### config.mk
export PLATFORM = asap7
export DESIGN_NAME = regx_bank
export DESIGN_NICKNAME = d
export VERILOG_FILES = /design/src/rtl/regx_bank.sv
export SDC_FILE = /design/constraint.sdc
export NUM_CORES = 1
export LEC_CHECK = 0
export BUFFER_PORTS_ARGS = -buffer_cell BUFx2_ASAP7_75t_R
export CAP_MARGIN = 20
export CORE_MARGIN = 1
export CORE_UTILIZATION = 45
export CORNER = TC
export DETAILED_ROUTE_END_ITERATION = 8
export PLACE_DENSITY = 0.69
export SLEW_MARGIN = 20
export SYNTH_ARGS = -nofsm -noshare
export SYNTH_HDL_FRONTEND = slang
export SYNTH_SLANG_ARGS = --single-unit
### constraint.sdc
# times in ps, capacitances in fF
create_clock -name clk -period 289 [get_ports clk]
set_input_delay 57.8 -clock clk [delete_from_list [all_inputs] [get_ports clk]]
set_output_delay 57.8 -clock clk [all_outputs]
set_load 1 [all_outputs]
### src/rtl/regx_bank.sv
// regx_bank: xdata byte register bank with optional atomic pair commit, debounced status inputs,
// sticky event latches and interrupt. Define XREGB_IRQ_EN to implement the IE register and irq flop.
module regx_bank #(
    parameter int unsigned         NREG      = 8,
    parameter logic [NREG/2-1:0]   PAIR_MASK = '0,
    parameter logic [8*NREG-1:0]   RST_VAL   = '0,
    parameter int unsigned         NSTS      = 8,
    parameter int unsigned         DBNC      = 3,
    parameter logic [NSTS-1:0]     EDGE_BOTH = '0,
    parameter int unsigned         STS_BASE  = 'h10,
    parameter logic [7:0]          UNREG_D   = 8'hff
) (
    input  logic                   clk,
    input  logic                   rrstz,
    input  logic                   regx_r,
    input  logic                   regx_w,
    input  logic [6:0]             regx_addr,
    input  logic [7:0]             regx_wdat,
    output logic [7:0]             regx_rdat,
    output logic [8*NREG-1:0]      r_reg,
    output logic [NREG-1:0]        we_reg,
    input  logic [NSTS-1:0]        di_sts,
    output logic [NSTS-1:0]        r_sts,
    output logic                   irq
);
    localparam int unsigned AW    = 7;
    localparam int unsigned CW    = 4;
    localparam int unsigned NPAIR = NREG / 2;
    localparam logic [AW-1:0] A_STS   = AW'(STS_BASE);
    localparam logic [AW-1:0] A_EVT   = AW'(STS_BASE + 1);
    localparam logic [CW-1:0] CNT_TOP = CW'(DBNC - 1);

    logic [AW-1:0]              d_addr;
    logic [NPAIR-1:0][7:0]      tmp_q;
    logic [NPAIR-1:0][7:0]      tmp_d;
    logic [8*NREG-1:0]          reg_d;
    logic [NREG-1:0]            we_d;
    logic [NSTS-1:0]            sync1;
    logic [NSTS-1:0]            sync2;
    logic [NSTS-1:0]            sts_d;
    logic [NSTS-1:0]            evt_q;
    logic [NSTS-1:0]            evt_d;
    logic [NSTS-1:0]            evt_set;
    logic [NSTS-1:0]            evt_clr;
    logic [NSTS-1:0][CW-1:0]    cnt_q;
    logic [NSTS-1:0][CW-1:0]    cnt_d;

    // Write decode: low half of a pair only loads tmp, high half commits both bytes together
    always_comb begin
        reg_d = r_reg;
        tmp_d = tmp_q;
        we_d  = '0;
        for (int unsigned p = 0; p < NPAIR; p++) begin
            if (regx_w && (regx_addr == AW'(2 * p))) begin
                if (PAIR_MASK[p]) begin
                    tmp_d[p] = regx_wdat;
                end else begin
                    reg_d[16*p +: 8] = regx_wdat;
                    we_d[2*p]        = 1'b1;
                end
            end
            if (regx_w && (regx_addr == AW'(2 * p + 1))) begin
                reg_d[16*p+8 +: 8] = regx_wdat;
                we_d[2*p+1]        = 1'b1;
                if (PAIR_MASK[p]) begin
                    reg_d[16*p +: 8] = tmp_q[p];
                    we_d[2*p]        = 1'b1;
                end
            end
        end
    end

    always_ff @(posedge clk or negedge rrstz) begin
        if (!rrstz) begin
            r_reg  <= RST_VAL;
            tmp_q  <= '0;
            we_reg <= '0;
            d_addr <= '0;
        end else begin
            r_reg  <= reg_d;
            tmp_q  <= tmp_d;
            we_reg <= we_d;
            if (regx_r) begin
                d_addr <= regx_addr;
            end
        end
    end

    // Debounce: count cycles the synchronised input disagrees with r_sts, toggle at DBNC
    always_comb begin
        sts_d = r_sts;
        cnt_d = '0;
        for (int unsigned i = 0; i < NSTS; i++) begin
            if (sync2[i] != r_sts[i]) begin
                if (cnt_q[i] == CNT_TOP) begin
                    sts_d[i] = ~r_sts[i];
                end else begin
                    cnt_d[i] = cnt_q[i] + CW'(1);
                end
            end
        end
    end

    // Event latch: set has priority over a same-cycle write-1-to-clear
    always_comb begin
        evt_set = (sts_d & ~r_sts) | (~sts_d & r_sts & EDGE_BOTH);
        evt_clr = '0;
        if (regx_w && (regx_addr == A_EVT)) begin
            evt_clr = regx_wdat[NSTS-1:0];
        end
        evt_d = (evt_q & ~evt_clr) | evt_set;
    end

    always_ff @(posedge clk or negedge rrstz) begin
        if (!rrstz) begin
            sync1 <= '0;
            sync2 <= '0;
            r_sts <= '0;
            cnt_q <= '0;
            evt_q <= '0;
        end else begin
            sync1 <= di_sts;
            sync2 <= sync1;
            r_sts <= sts_d;
            cnt_q <= cnt_d;
            evt_q <= evt_d;
        end
    end

`ifdef XREGB_IRQ_EN
    localparam logic [AW-1:0] A_IE = AW'(STS_BASE + 2);
    logic [NSTS-1:0] ie_q;

    always_ff @(posedge clk or negedge rrstz) begin
        if (!rrstz) begin
            ie_q <= '0;
            irq  <= 1'b0;
        end else begin
            if (regx_w && (regx_addr == A_IE)) begin
                ie_q <= regx_wdat[NSTS-1:0];
            end
            irq <= |(evt_q & ie_q);
        end
    end
`else
    assign irq = 1'b0;
`endif

    // Read mux over the captured address and current contents
    always_comb begin
        regx_rdat = UNREG_D;
        for (int unsigned n = 0; n < NREG; n++) begin
            if (d_addr == AW'(n)) begin
                regx_rdat = r_reg[8*n +: 8];
            end
        end
        if (d_addr == A_STS) begin
            regx_rdat = 8'(r_sts);
        end
        if (d_addr == A_EVT) begin
            regx_rdat = 8'(evt_q);
        end
`ifdef XREGB_IRQ_EN
        if (d_addr == A_IE) begin
            regx_rdat = 8'(ie_q);
        end
`endif
    end

endmodule

==> summary.md, run 1 <==
| Metric | Value |
|---|---|
| Period Utilization, post-route | `148%` |
| Worst vdd ir | `between 4 and 5 mV` |
| Syn Std Cell Area | `103 sq um` |
| #FFs+latches synth | `143` |
| Cell taking the most area after synthesis | `DFFASRHQNx1` |
| Critical path buffer and inverter count | `1` |
| Clock Latency Late Sink | `84 ps` |
| Critical path class | `reg -> out` |
| Worst-Margin Slew | `97.2 ps` |
| First-pass GRT wire length | `3.62 mm` |
| CP endpoint kind | `output pin` |
| Final WL | `approximately 2.3 mm` |
| Clock tree sinks | `143` |
| Register area share after synthesis | `~53%` |
| Async S/R FF share, synth | `100%` |
| First drt pass iteration count | `3` |
| Total gr overflow | `0` |
| H-tree levels | `4` |
| Fin nets | `around 1.1k` |
| Clk buf depth | `2` |
| Area contributors post-synth | `DFFASRHQNx1 53%, AO21x1 10%, INVx1 5.9%` |
| Multi-input logic area | `39.1 sq um` |
| Wirelength per Cell | `2.00 microns` |
| DRC viols | `0` |
| Number of max-cap violations | `0` |
| Fin. Hold Viols | `0` |
| Post-DP HPWL | `1.72 mm` |
| Element type at the critical path start | `register` |
| Crit path time final | `between 400 and 500 ps` |
| Hold-critical path depth | `2` |
| Placed cell count | `1109` |
| Ys flop type | `DFFASRHQNx1` |
| CTS tree | `done` |
| Clk root buf | `BUFx4` |
| Cell Chain, Critical Path | `AND4x2 -> AND4x2 -> NAND2x1 -> AO32x1 -> AND4x1 -> OR4x2 -> BUFx3` |
| Sequential Power Share | `39.8%` |
| Most frequent cells in the layout | `143 x DFFASRHQNx1, 143 x TIEHIx1, 138 x INVx1` |
| Initial Util | `45.9%` |
| Slew Limit Headroom | `69.6%` |
| RR Startpoint | `cnt_q[24]` |
| Synth cell types | `30` |
| Routed wl M4 | `275 microns` |
| Syn_area_per_cell | `around 0.14 sq um` |
| HP Class | `in -> reg` |
| Share of cells above drive strength 1 | `between 20% and 30%` |
| Hold WS | `8.25 ps` |
| Setup ws final | `-139 ps` |
| Layout Cells excl Fill | `1159` |
| RSZ-0062 raised after global routing | `yes` |
| CP required | `between 200 and 250 ps` |
| Vias in the first global route | `6783` |
| CP Max Fanout | `7` |
| Worst R2R End | `evt_q[6]` |
| Number of diodes | `0` |
| DR vias/cell | `6.56` |
| Die area | `293 sq um` |
| Switching part of the total power | `between 30% and 40%` |
| Die width | `17.1 microns` |
| Hold worst-path end | `d_addr[3]` |
| DR vias | `7599` |
| First-iteration detailed-routing DRC count | `236` |
| R2R Setup Slk | `between 70 and 80 ps` |
| R2R depth | `4` |
| Max reg flops | `64` |
| Critical path depth in cells | `7` |
| Gate Count Post-Synth | `730` |
| M3 wire len | `1.10 mm` |
| Total negative slack | `-1082 ps` |
| Switch Pwr | `0.568 mW` |
| Final setup vio count | `8` |
| Logic gate share of total power | `28.9%` |
| Largest net degree at the start of global routing | `40` |
| Fmax achieved | `about 2.3 GHz` |
| M2 wire length | `875 microns` |
| Number of I/O pins | `116` |
| Clk_skew | `5.43 ps` |
| P_int | `roughly 1.2 mW` |
| Worst Path Arrival | `between 300 and 400 ps` |
| Total design power | `between 1.5 and 2 mW` |
| Top cell type's share of synthesized area | `a little over half` |
| Syn. warnings | `1` |
| Leak | `around 99 nW` |
| Failing checks | `negative setup slack` |
| Antenna-violating nets left | `0` |
| Row count | `55` |
| Layout Area Growth over Synthesis | `25.4%` |
| Core area | `between 200 and 250 sq um` |
| Clk slew on worst S/H paths | `~16 ps` |
| Outcome | `complete, but fails checks` |
| Register Area | `between 50 and 60 sq um` |
| Gpl congestion | `0.585` |
| Clock power share | `31.3%` |
| Dpl ws | `-50.5 ps` |
| Filler Cells Inserted | `1219` |
| Most frequent CP cell | `AND4x2` |
| Slew Limit Fails | `0` |
| CP max stage delay | `68 ps` |
| Hold Path Origin | `regx_r` |
| I/O Buffers | `roughly 110` |
| Number of CTS-inserted buffers | `17` |
| GRT Total Usage | `9.65%` |
| Die H | `17.1 microns` |
| Crit-path leading delay family | `simple AND/OR/NAND/NOR gates` |
| Cell Pwr Density | `13700 nW/um^2` |
| Crit path max-delay cell type | `DFFASRHQNx1` |
-- power groups by stage --
stage / Sequential [mW] / Clock (mW) / Combinational, mW
detailed placement: 0.711 / 0 / 0.505
global placement: 0.710 / 0 / 0.499
CTS: 0.701 / 0.555 / 0.512
finish: 0.702 / 0.553 / 0.511
floorplan: 0.701 / 0 / 0.369
global route: 0.708 / 0.575 / 0.538
-- metal layers --
layer	up-vias	share of wire, %	GRT usage [%]
M1	2785	-	-
M2	4191	38	23.6
M3	537	47	18.4
M4	86	12	3.28
M5	0	2.9	2.36
M6	0	0	0
M7	-	0	0
-- kinds of logic (layout without fill, tap and decap cells) --
| family | Yosys count | in the layout | share of synthesized area [%] |
|---|---|---|---|
| compound gates | 144 | 144 | 13.0 |
| flops | 143 | 143 | 52.8 |
| simple gates | 242 | 242 | 21.2 |
| xor+xnor | 24 | 24 | 3.75 |
| buf+inv | 175 | 352 | 9.13 |
| other cells | 2 | 144 | 0.0852 |
-- metrics by stage --
stage,util (%),cell area [sq um]
finish,57.6,129
global route,57.6,129
CTS,57.5,129
detailed placement,54.6,122
global placement,54.6,122
floorplan,-,109
-- worst register-to-register path, stage by stage, from the launching register on --
cell and delay [ps]:
DFFASRHQNx1 71, INVx1 18, OR4x1 54, OR3x1 38, NAND2x1 12
-- cells in the mapped netlist, types with 5 or more instances --
library cell / n
INVx1: 138
AO22x2: 5
OR4x1: 13
NAND2x1: 35
OR4x2: 5
BUFx6f: 6
DFFASRHQNx1: 143
OR3x1: 20
OAI21x1: 9
BUFx2: 19
AND4x1: 13
NOR2x1: 68
BUFx3: 8
AND3x1: 47
OA21x2: 10
XOR2x2: 16
AO21x1: 117
AND2x2: 35
XNOR2x2: 8
-- worst max-delay path by stage --
stage	from	end	slack, ps
floorplan	d_addr[3]	regx_rdat[1]	-23
global placement	d_addr[3]	regx_rdat[4]	-48
detailed placement	d_addr[3]	regx_rdat[4]	-51
CTS	d_addr[3]	regx_rdat[4]	-141
global route	d_addr[3]	regx_rdat[4]	-151
finish	d_addr[3]	regx_rdat[4]	-139
-- area by class of cell --
cell class / count / share of cell area (%)
clock buffers: 24 / 3.40
clock inverters: 7 / 0.475
inverters: 140 / 4.80
multi-input cells: 410 / 30.4
flip-flops and latches: 143 / 42.1
well taps: 110 / 2.49
tie cells: 144 / 4.89
repair buffers: 181 / 11.5
-- what timing repair did --
action                     CTS  global route
gates resized for setup      7             1
hold endpoints to repair    34             1
pin swaps                    7             1
setup endpoints to repair    8             8
setup buffers                1             0
hold buffers                17             1
Power figures use the tool's default switching activity.
==> inputs of run 2 (changes only) <==
ABC_AREA = 1   (was default)
==> summary.md, run 2 <==
| Metric | Value |
|---|---|
| M3 wire len | `1.12 mm` |
| Worst vdd ir | `between 5 and 6 mV` |
| First drt pass iteration count | `3` |
| Failing checks | `negative setup slack` |
| Gate Count Post-Synth | `approximately 750` |
| Clock Latency Late Sink | `84 ps` |
| Wirelength per Cell | `about 1.9 microns` |
| Ys flop type | `DFFASRHQNx1` |
| Most frequent CP cell | `BUFx3` |
| Most frequent cell after synthesis | `INVx1` |
| Filler Cells Inserted | `around 1.4k` |
| DR top layer | `M5` |
| Dpl ws | `-35.5 ps` |
| CP endpoint kind | `output pin` |
| First-iteration detailed-routing DRC count | `58` |
| Multi-input logic area | `between 40 and 50 sq um` |
| Share of cells above drive strength 1 | `24.4%` |
| Hold-critical path depth | `2` |
| HP Class | `in -> reg` |
| Fmax achieved | `2.43 GHz` |
| Antenna-violating nets left | `0` |
| Xor/xnor share of the synthesized area | `under 10%` |
| Area contributors post-synth | `DFFASRHQNx1 50%, AO21x1 7.0%, INVx1 6.1%` |
| Number of diodes | `0` |
| Layout Cells excl Fill | `1186` |
| DR vias/cell | `6.33` |
| R2R depth | `6` |
| Register Area | `54.2 sq um` |
| Largest net degree at the start of global routing | `42` |
| Commonest non-fill, non-tap cell in the layout | `INVx1` |
| I/O Buffers | `~110` |
| Fin. Hold Viols | `0` |
| Die area | `307 sq um` |
| Vias in the first global route | `~7.0k` |
| Crit path max-delay cell type | `DFFASRHQNx1` |
| Routed wl M4 | `247 microns` |
| Most frequent cells in the layout | `151 x INVx1, 143 x DFFASRHQNx1, 143 x TIEHIx1` |
| CTS tree | `done` |
| DRC viols | `0` |
| Number of CTS-inserted buffers | `17` |
| CP max stage delay | `77 ps` |
| Outcome | `complete, but fails checks` |
| Slew Limit Headroom | `70.3%` |
| Simple logic cell fraction of the synthesized area | `26.3%` |
| RSZ-0062 raised after global routing | `yes` |
| Core area | `~240 sq um` |
| Hold WS | `between 6 and 7 ps` |
| Top cell type's share of synthesized area | `between 50% and 60%` |
| Fin nets | `1087` |
| Post-DP HPWL | `1.74 mm` |
| M2 wire length | `834 microns` |
| Area share of fa/ha/maj cells after synthesis | `0%` |
| Element type at the critical path start | `register` |
| Crit path time final | `between 400 and 500 ps` |
| Die H | `17.5 microns` |
| Synth cell count leaders | `151 x INVx1, 143 x DFFASRHQNx1, 86 x AO21x1, 72 x NOR2x1, 57 x AND3x1` |
| Cell Pwr Density | `12800 nW/um^2` |
| First-pass GRT wire length | `approximately 3.5 mm` |
| Period Utilization, post-route | `143%` |
| Total gr overflow | `0` |
| Syn Std Cell Area | `108 sq um` |
| Critical path class | `reg -> out` |
| Setup ws final | `-123 ps` |
| Largest family of logic cells by synthesized area | `simple AND/OR/NAND/NOR gates` |
| Final setup vio count | `8` |
| Worst-Margin Slew | `95.0 ps` |
| GRT Total Usage | `9.29%` |
| Clk_skew | `5.09 ps` |
| Gpl congestion | `0.554` |
| Async S/R FF share, synth | `100%` |
| Placed cell count | `1126` |
| Slew Limit Fails | `0` |
| Max reg flops | `64` |
| Clk root buf | `BUFx4` |
| Die width | `between 15 and 20 microns` |
| Row count | `57` |
| Register area share after synthesis | `50.1%` |
| Total design power | `1.73 mW` |
| CP required | `231 ps` |
| Cell taking the most area after synthesis | `DFFASRHQNx1` |
| Post-synthesis compound-gate area fraction | `13.3%` |
| Number of I/O pins | `116` |
| Initial Util | `45.5%` |
| Clk slew on worst S/H paths | `between 15 and 20 ps` |
| H-tree levels | `4` |
| Cell Chain, Critical Path | `BUFx3 -> BUFx3 -> NOR2x2 -> BUFx6f -> NAND3x1 -> NAND2x1 -> OAI21x1 -> AOI21x1 -> OAI21x1 -> BUFx3` |
| Clk buf depth | `2` |
| Syn. warnings | `1` |
| Number of max-cap violations | `0` |
| Layout Area Growth over Synthesis | `24.3%` |
| #FFs+latches synth | `143` |
| Leak | `between 100 and 150 nW` |
| Clock tree sinks | `~140` |
| Syn_area_per_cell | `0.144 sq um` |
| Synth cell types | `34` |
| DR vias | `7512` |
| Worst Path Arrival | `354 ps` |
| Final WL | `around 2.3 mm` |
| CP Max Fanout | `9` |
[run 2: changes by cell type in the layout (fill, tap and decap cells not counted), moves of 11 or more]
| cell | before | now |
|---|---|---|
| OR3x1 | 19 | 8 |
| BUFx3 | 44 | 26 |
| AND2x2 | 35 | 7 |
| AO21x1 | 117 | 86 |
| OR4x1 | 13 | 1 |
| XOR2x2 | 16 | 4 |
| AOI21x1 | 0 | 25 |
| NAND3x1 | 0 | 40 |
| INVx1 | 138 | 151 |
[run 2: repair_timing]
item | CTS | global route
hold buffers | 26 | 0
pin swaps | 5 | 6
cloned | 1 | 0
hold endpoints to repair | 41 | 0
setup endpoints to repair | 8 | 8
setup buffers | 2 | 0
resized for setup | 8 | 2
[run 2: worst max-delay path, delay by kind of cell (launching register included)]
| kind | cells | cell delay, ps |
|---|---|---|
| compound gates | 3 | 42 |
| buf+inv | 4 | 94 |
| simple gates | 3 | 52 |
| flops | 1 | 77 |
[run 2: final cells by class]
class | instances | share of cell area (%)
sequential | 143 | 40.3
multi-input combinational | 428 | 33.1
timing repair buffer | 173 | 10.4
inverter | 153 | 5.01
tie | 144 | 4.68
clock buffer | 25 | 3.65
tap | 114 | 2.47
clock inverter | 6 | 0.368
[run 2: cells by family (layout without fill, tap and decap cells)]
| group | after synthesis | in the layout |
|---|---|---|
| buffers and inverters | 181 | 357 |
| DFF | 143 | 143 |
| and+or+nand+nor | 273 | 273 |
| xor gates and xnor gates | 10 | 10 |
| other | 2 | 144 |
| AOI/OAI and AO/OA | 145 | 145 |
[run 2: through the flow]
step,cell area (sq um),TNS (ps),utilization [%]
3_5_place_dp,127,-267,53.3
2_1_floorplan,114,-135,-
5_1_grt,135,-1093,56.6
4_1_cts,135,-981,56.6
3_3_place_gp,127,-246,53.3
6_report,135,-961,56.6
[run 2: power by group]
group	switching [mW]	internal, mW	leakage (nW)
clock	0.230	0.357	7.84
sequential	0.0990	0.587	24.7
combinational	0.230	0.222	68.5
total	0.559	1.17	101
[run 2: metal layers]
| layer | global-route usage (%) | vias to the layer above |
|---|---|---|
| M4 | 2.82 | 70 |
| M6 | 0 | 0 |
| M1 | - | 2844 |
| M2 | 22.0 | 4136 |
| M7 | 0 | - |
| M5 | 2.22 | 0 |
| M3 | 18.6 | 462 |
[run 2: path summary, 6_finish.rpt]
kind | start | to | slack (ps)
max | d_addr[1] | regx_rdat[6] | -123
min | regx_addr[0] | d_addr[0] | 6
min reg2reg | sync1[1] | sync2[1] | 43
max in group asynchronous | rrstz | sync1[0] | 179
max reg2reg | cnt_q[17] | evt_q[4] | 78
min in group asynchronous | rrstz | cnt_q[22] | 15
==> inputs of run 3 (changes only) <==
PLACE_DENSITY = default   (was 0.69)
PLACE_DENSITY_LB_ADDON = 0.05   (was default)
==> summary.md, run 3 (synthesized netlist as in run 2, its figures left out) <==
| Metric | Value |
|---|---|
| First drt pass iteration count | `4` |
| Number of CTS-inserted buffers | `17` |
| Cell Chain, Critical Path | `NAND2x2 -> NOR2x1 -> NAND3x1 -> NAND3x1 -> OAI21x1 -> AOI21x1 -> OAI21x1 -> BUFx2` |
| Post-DP HPWL | `around 1.7 mm` |
| Antenna-violating nets left | `0` |
| Switching part of the total power | `33.5%` |
| Leak | `101 nW` |
| DRC viols | `0` |
| Clk_skew | `4.68 ps` |
| Crit path time final | `411 ps` |
| Worst Path Arrival | `354 ps` |
| Vias in the first global route | `slightly below 7k` |
| P_int | `approximately 1.1 mW` |
| Number of diodes | `0` |
| CP Max Fanout | `5` |
| CP required | `approximately 230 ps` |
| Clk buf depth | `2` |
| Clock power share | `32.4%` |
| Setup ws final | `-122 ps` |
| First-iteration detailed-routing DRC count | `105` |
| Switch Pwr | `approximately 0.56 mW` |
| Slew Limit Fails | `0` |
| Initial Util | `45.5%` |
| Critical path class | `reg -> out` |
| CP endpoint kind | `output pin` |
| Period Utilization, post-route | `142%` |
| Outcome | `complete, but fails checks` |
| Share of cells above drive strength 1 | `around a quarter` |
| Clk root buf | `BUFx4` |
| Filler Cells Inserted | `1341` |
| Sequential Power Share | `40.7%` |
| CP max stage delay | `80 ps` |
| Gpl congestion | `0.559` |
| Commonest non-fill, non-tap cell in the layout | `INVx1` |
| Max reg flops | `64` |
| Fin nets | `1088` |
| Element type at the critical path start | `register` |
| Most frequent cells in the layout | `151 x INVx1, 143 x DFFASRHQNx1, 143 x TIEHIx1` |
| Clk slew on worst S/H paths | `between 15 and 20 ps` |
| Logic gate share of total power | `26.9%` |
| I/O Buffers | `114` |
| Core area | `between 200 and 250 sq um` |
| Die width | `17.5 microns` |
| Number of I/O pins | `116` |
| GRT Total Usage | `approximately a tenth` |
| Worst-Margin Slew | `between 100 and 150 ps` |
| Largest net degree at the start of global routing | `45` |
| H-tree levels | `4` |
| Clock tree sinks | `143` |
| Hold WS | `4.43 ps` |
| Slew Limit Headroom | `between 50% and 60%` |
| DR vias | `7559` |
| Layout Area Growth over Synthesis | `24.1%` |
| Fmax achieved | `between 2 and 2.5 GHz` |
| First-pass GRT wire length | `between 3 and 4 mm` |
| Row count | `57` |
| Cell Pwr Density | `12500 nW/um^2` |
| Wirelength per Cell | `1.96 microns` |
| RSZ-0062 raised after global routing | `yes` |
| Number of max-cap violations | `0` |
| Clock Latency Late Sink | `84 ps` |
| HP Class | `in -> async` |
| Worst vdd ir | `roughly 5.5 mV` |
| Die H | `17.5 microns` |
| Die area | `307 sq um` |
| Failing checks | `negative setup slack` |
| Crit path max-delay cell type | `DFFASRHQNx1` |
| DR vias/cell | `between 6 and 7` |
| Dpl ws | `-38.4 ps` |
| Total gr overflow | `0` |
| Final setup vio count | `8` |
| CTS tree | `done` |
| Final WL | `2.33 mm` |
| Fin. Hold Viols | `0` |
==> run 3: repair_timing <==
item / CTS / global route
resized for setup: 6 / 4
setup endpoints to repair: 8 / 8
hold buffers: 24 / 0
hold endpoints to repair: 36 / 0
pin swaps: 16 / 8
cloned: 1 / 0
setup buffers: 2 / 1
==> run 3: worst max-delay path, delay by kind of cell (launching register included) <==
kind | cells | cell delay [ps]
and+or+nand+nor | 4 | 124
buffers and inverters | 1 | 21
AOI/OAI and AO/OA | 3 | 43
DFF | 1 | 80
==> run 3: layout make-up <==
class	count	area (sq um)	area share, %
clock buffers	25	4.32	3.21
flip-flops and latches	143	54.2	40.4
tie cells	144	6.30	4.69
repair buffers	173	14.2	10.6
inverters	153	6.75	5.03
clock inverters	7	0.627	0.467
multi-input cells	429	44.6	33.2
well taps	114	3.32	2.47
==> run 3: path summary, 6_finish.rpt <==
kind	startpoint	end	slack, ps	cells after the start
hold reg to reg	sync1[0]	sync2[0]	43	1
setup reg to reg	cnt_q[25]	evt_q[6]	76	6
max in group asynchronous	rrstz	r_reg[3]	191	3
setup / recovery	d_addr[3]	regx_rdat[1]	-122	8
min in group clk	regx_addr[1]	d_addr[1]	7	2
hold / removal	rrstz	cnt_q[17]	4	2
==> run 3: per-stage QoR <==
step | area [sq um] | total power, mW | instances | util, % | TNS, ps
after global routing | 134 | 1.74 | 1188 | 56.5 | -1099
after detailed placement | 127 | 1.14 | 1128 | 53.4 | -295
after CTS | 134 | 1.69 | 1187 | 56.3 | -1023
after global placement | 127 | 1.14 | 1128 | 53.4 | -284
final | 134 | 1.69 | 1188 | 56.5 | -959
after floorplan | 114 | 1.01 | 896 | - | -135
==> run 3: per-layer routing <==
| layer | global-route usage (%) | wire (microns) | vias to the layer above | part of all wire (%) |
|---|---|---|---|---|
| M7 | 0 | 0 | - | 0 |
| M6 | 0 | 0 | 0 | 0 |
| M5 | 2.28 | 62 | 0 | 2.7 |
| M4 | 2.80 | 210 | 65 | 9.0 |
| M3 | 18.7 | 1130 | 399 | 48 |
| M2 | 23.0 | 926 | 4246 | 40 |
| M1 | - | - | 2849 | - |
==> run 3: power groups by stage <==
stage	registers (mW)	logic, mW	clock network, mW
CTS	0.688	0.454	0.551
floorplan	0.681	0.331	0
detailed placement	0.698	0.444	0
global route	0.694	0.480	0.570
global placement	0.698	0.442	0
finish	0.687	0.453	0.546
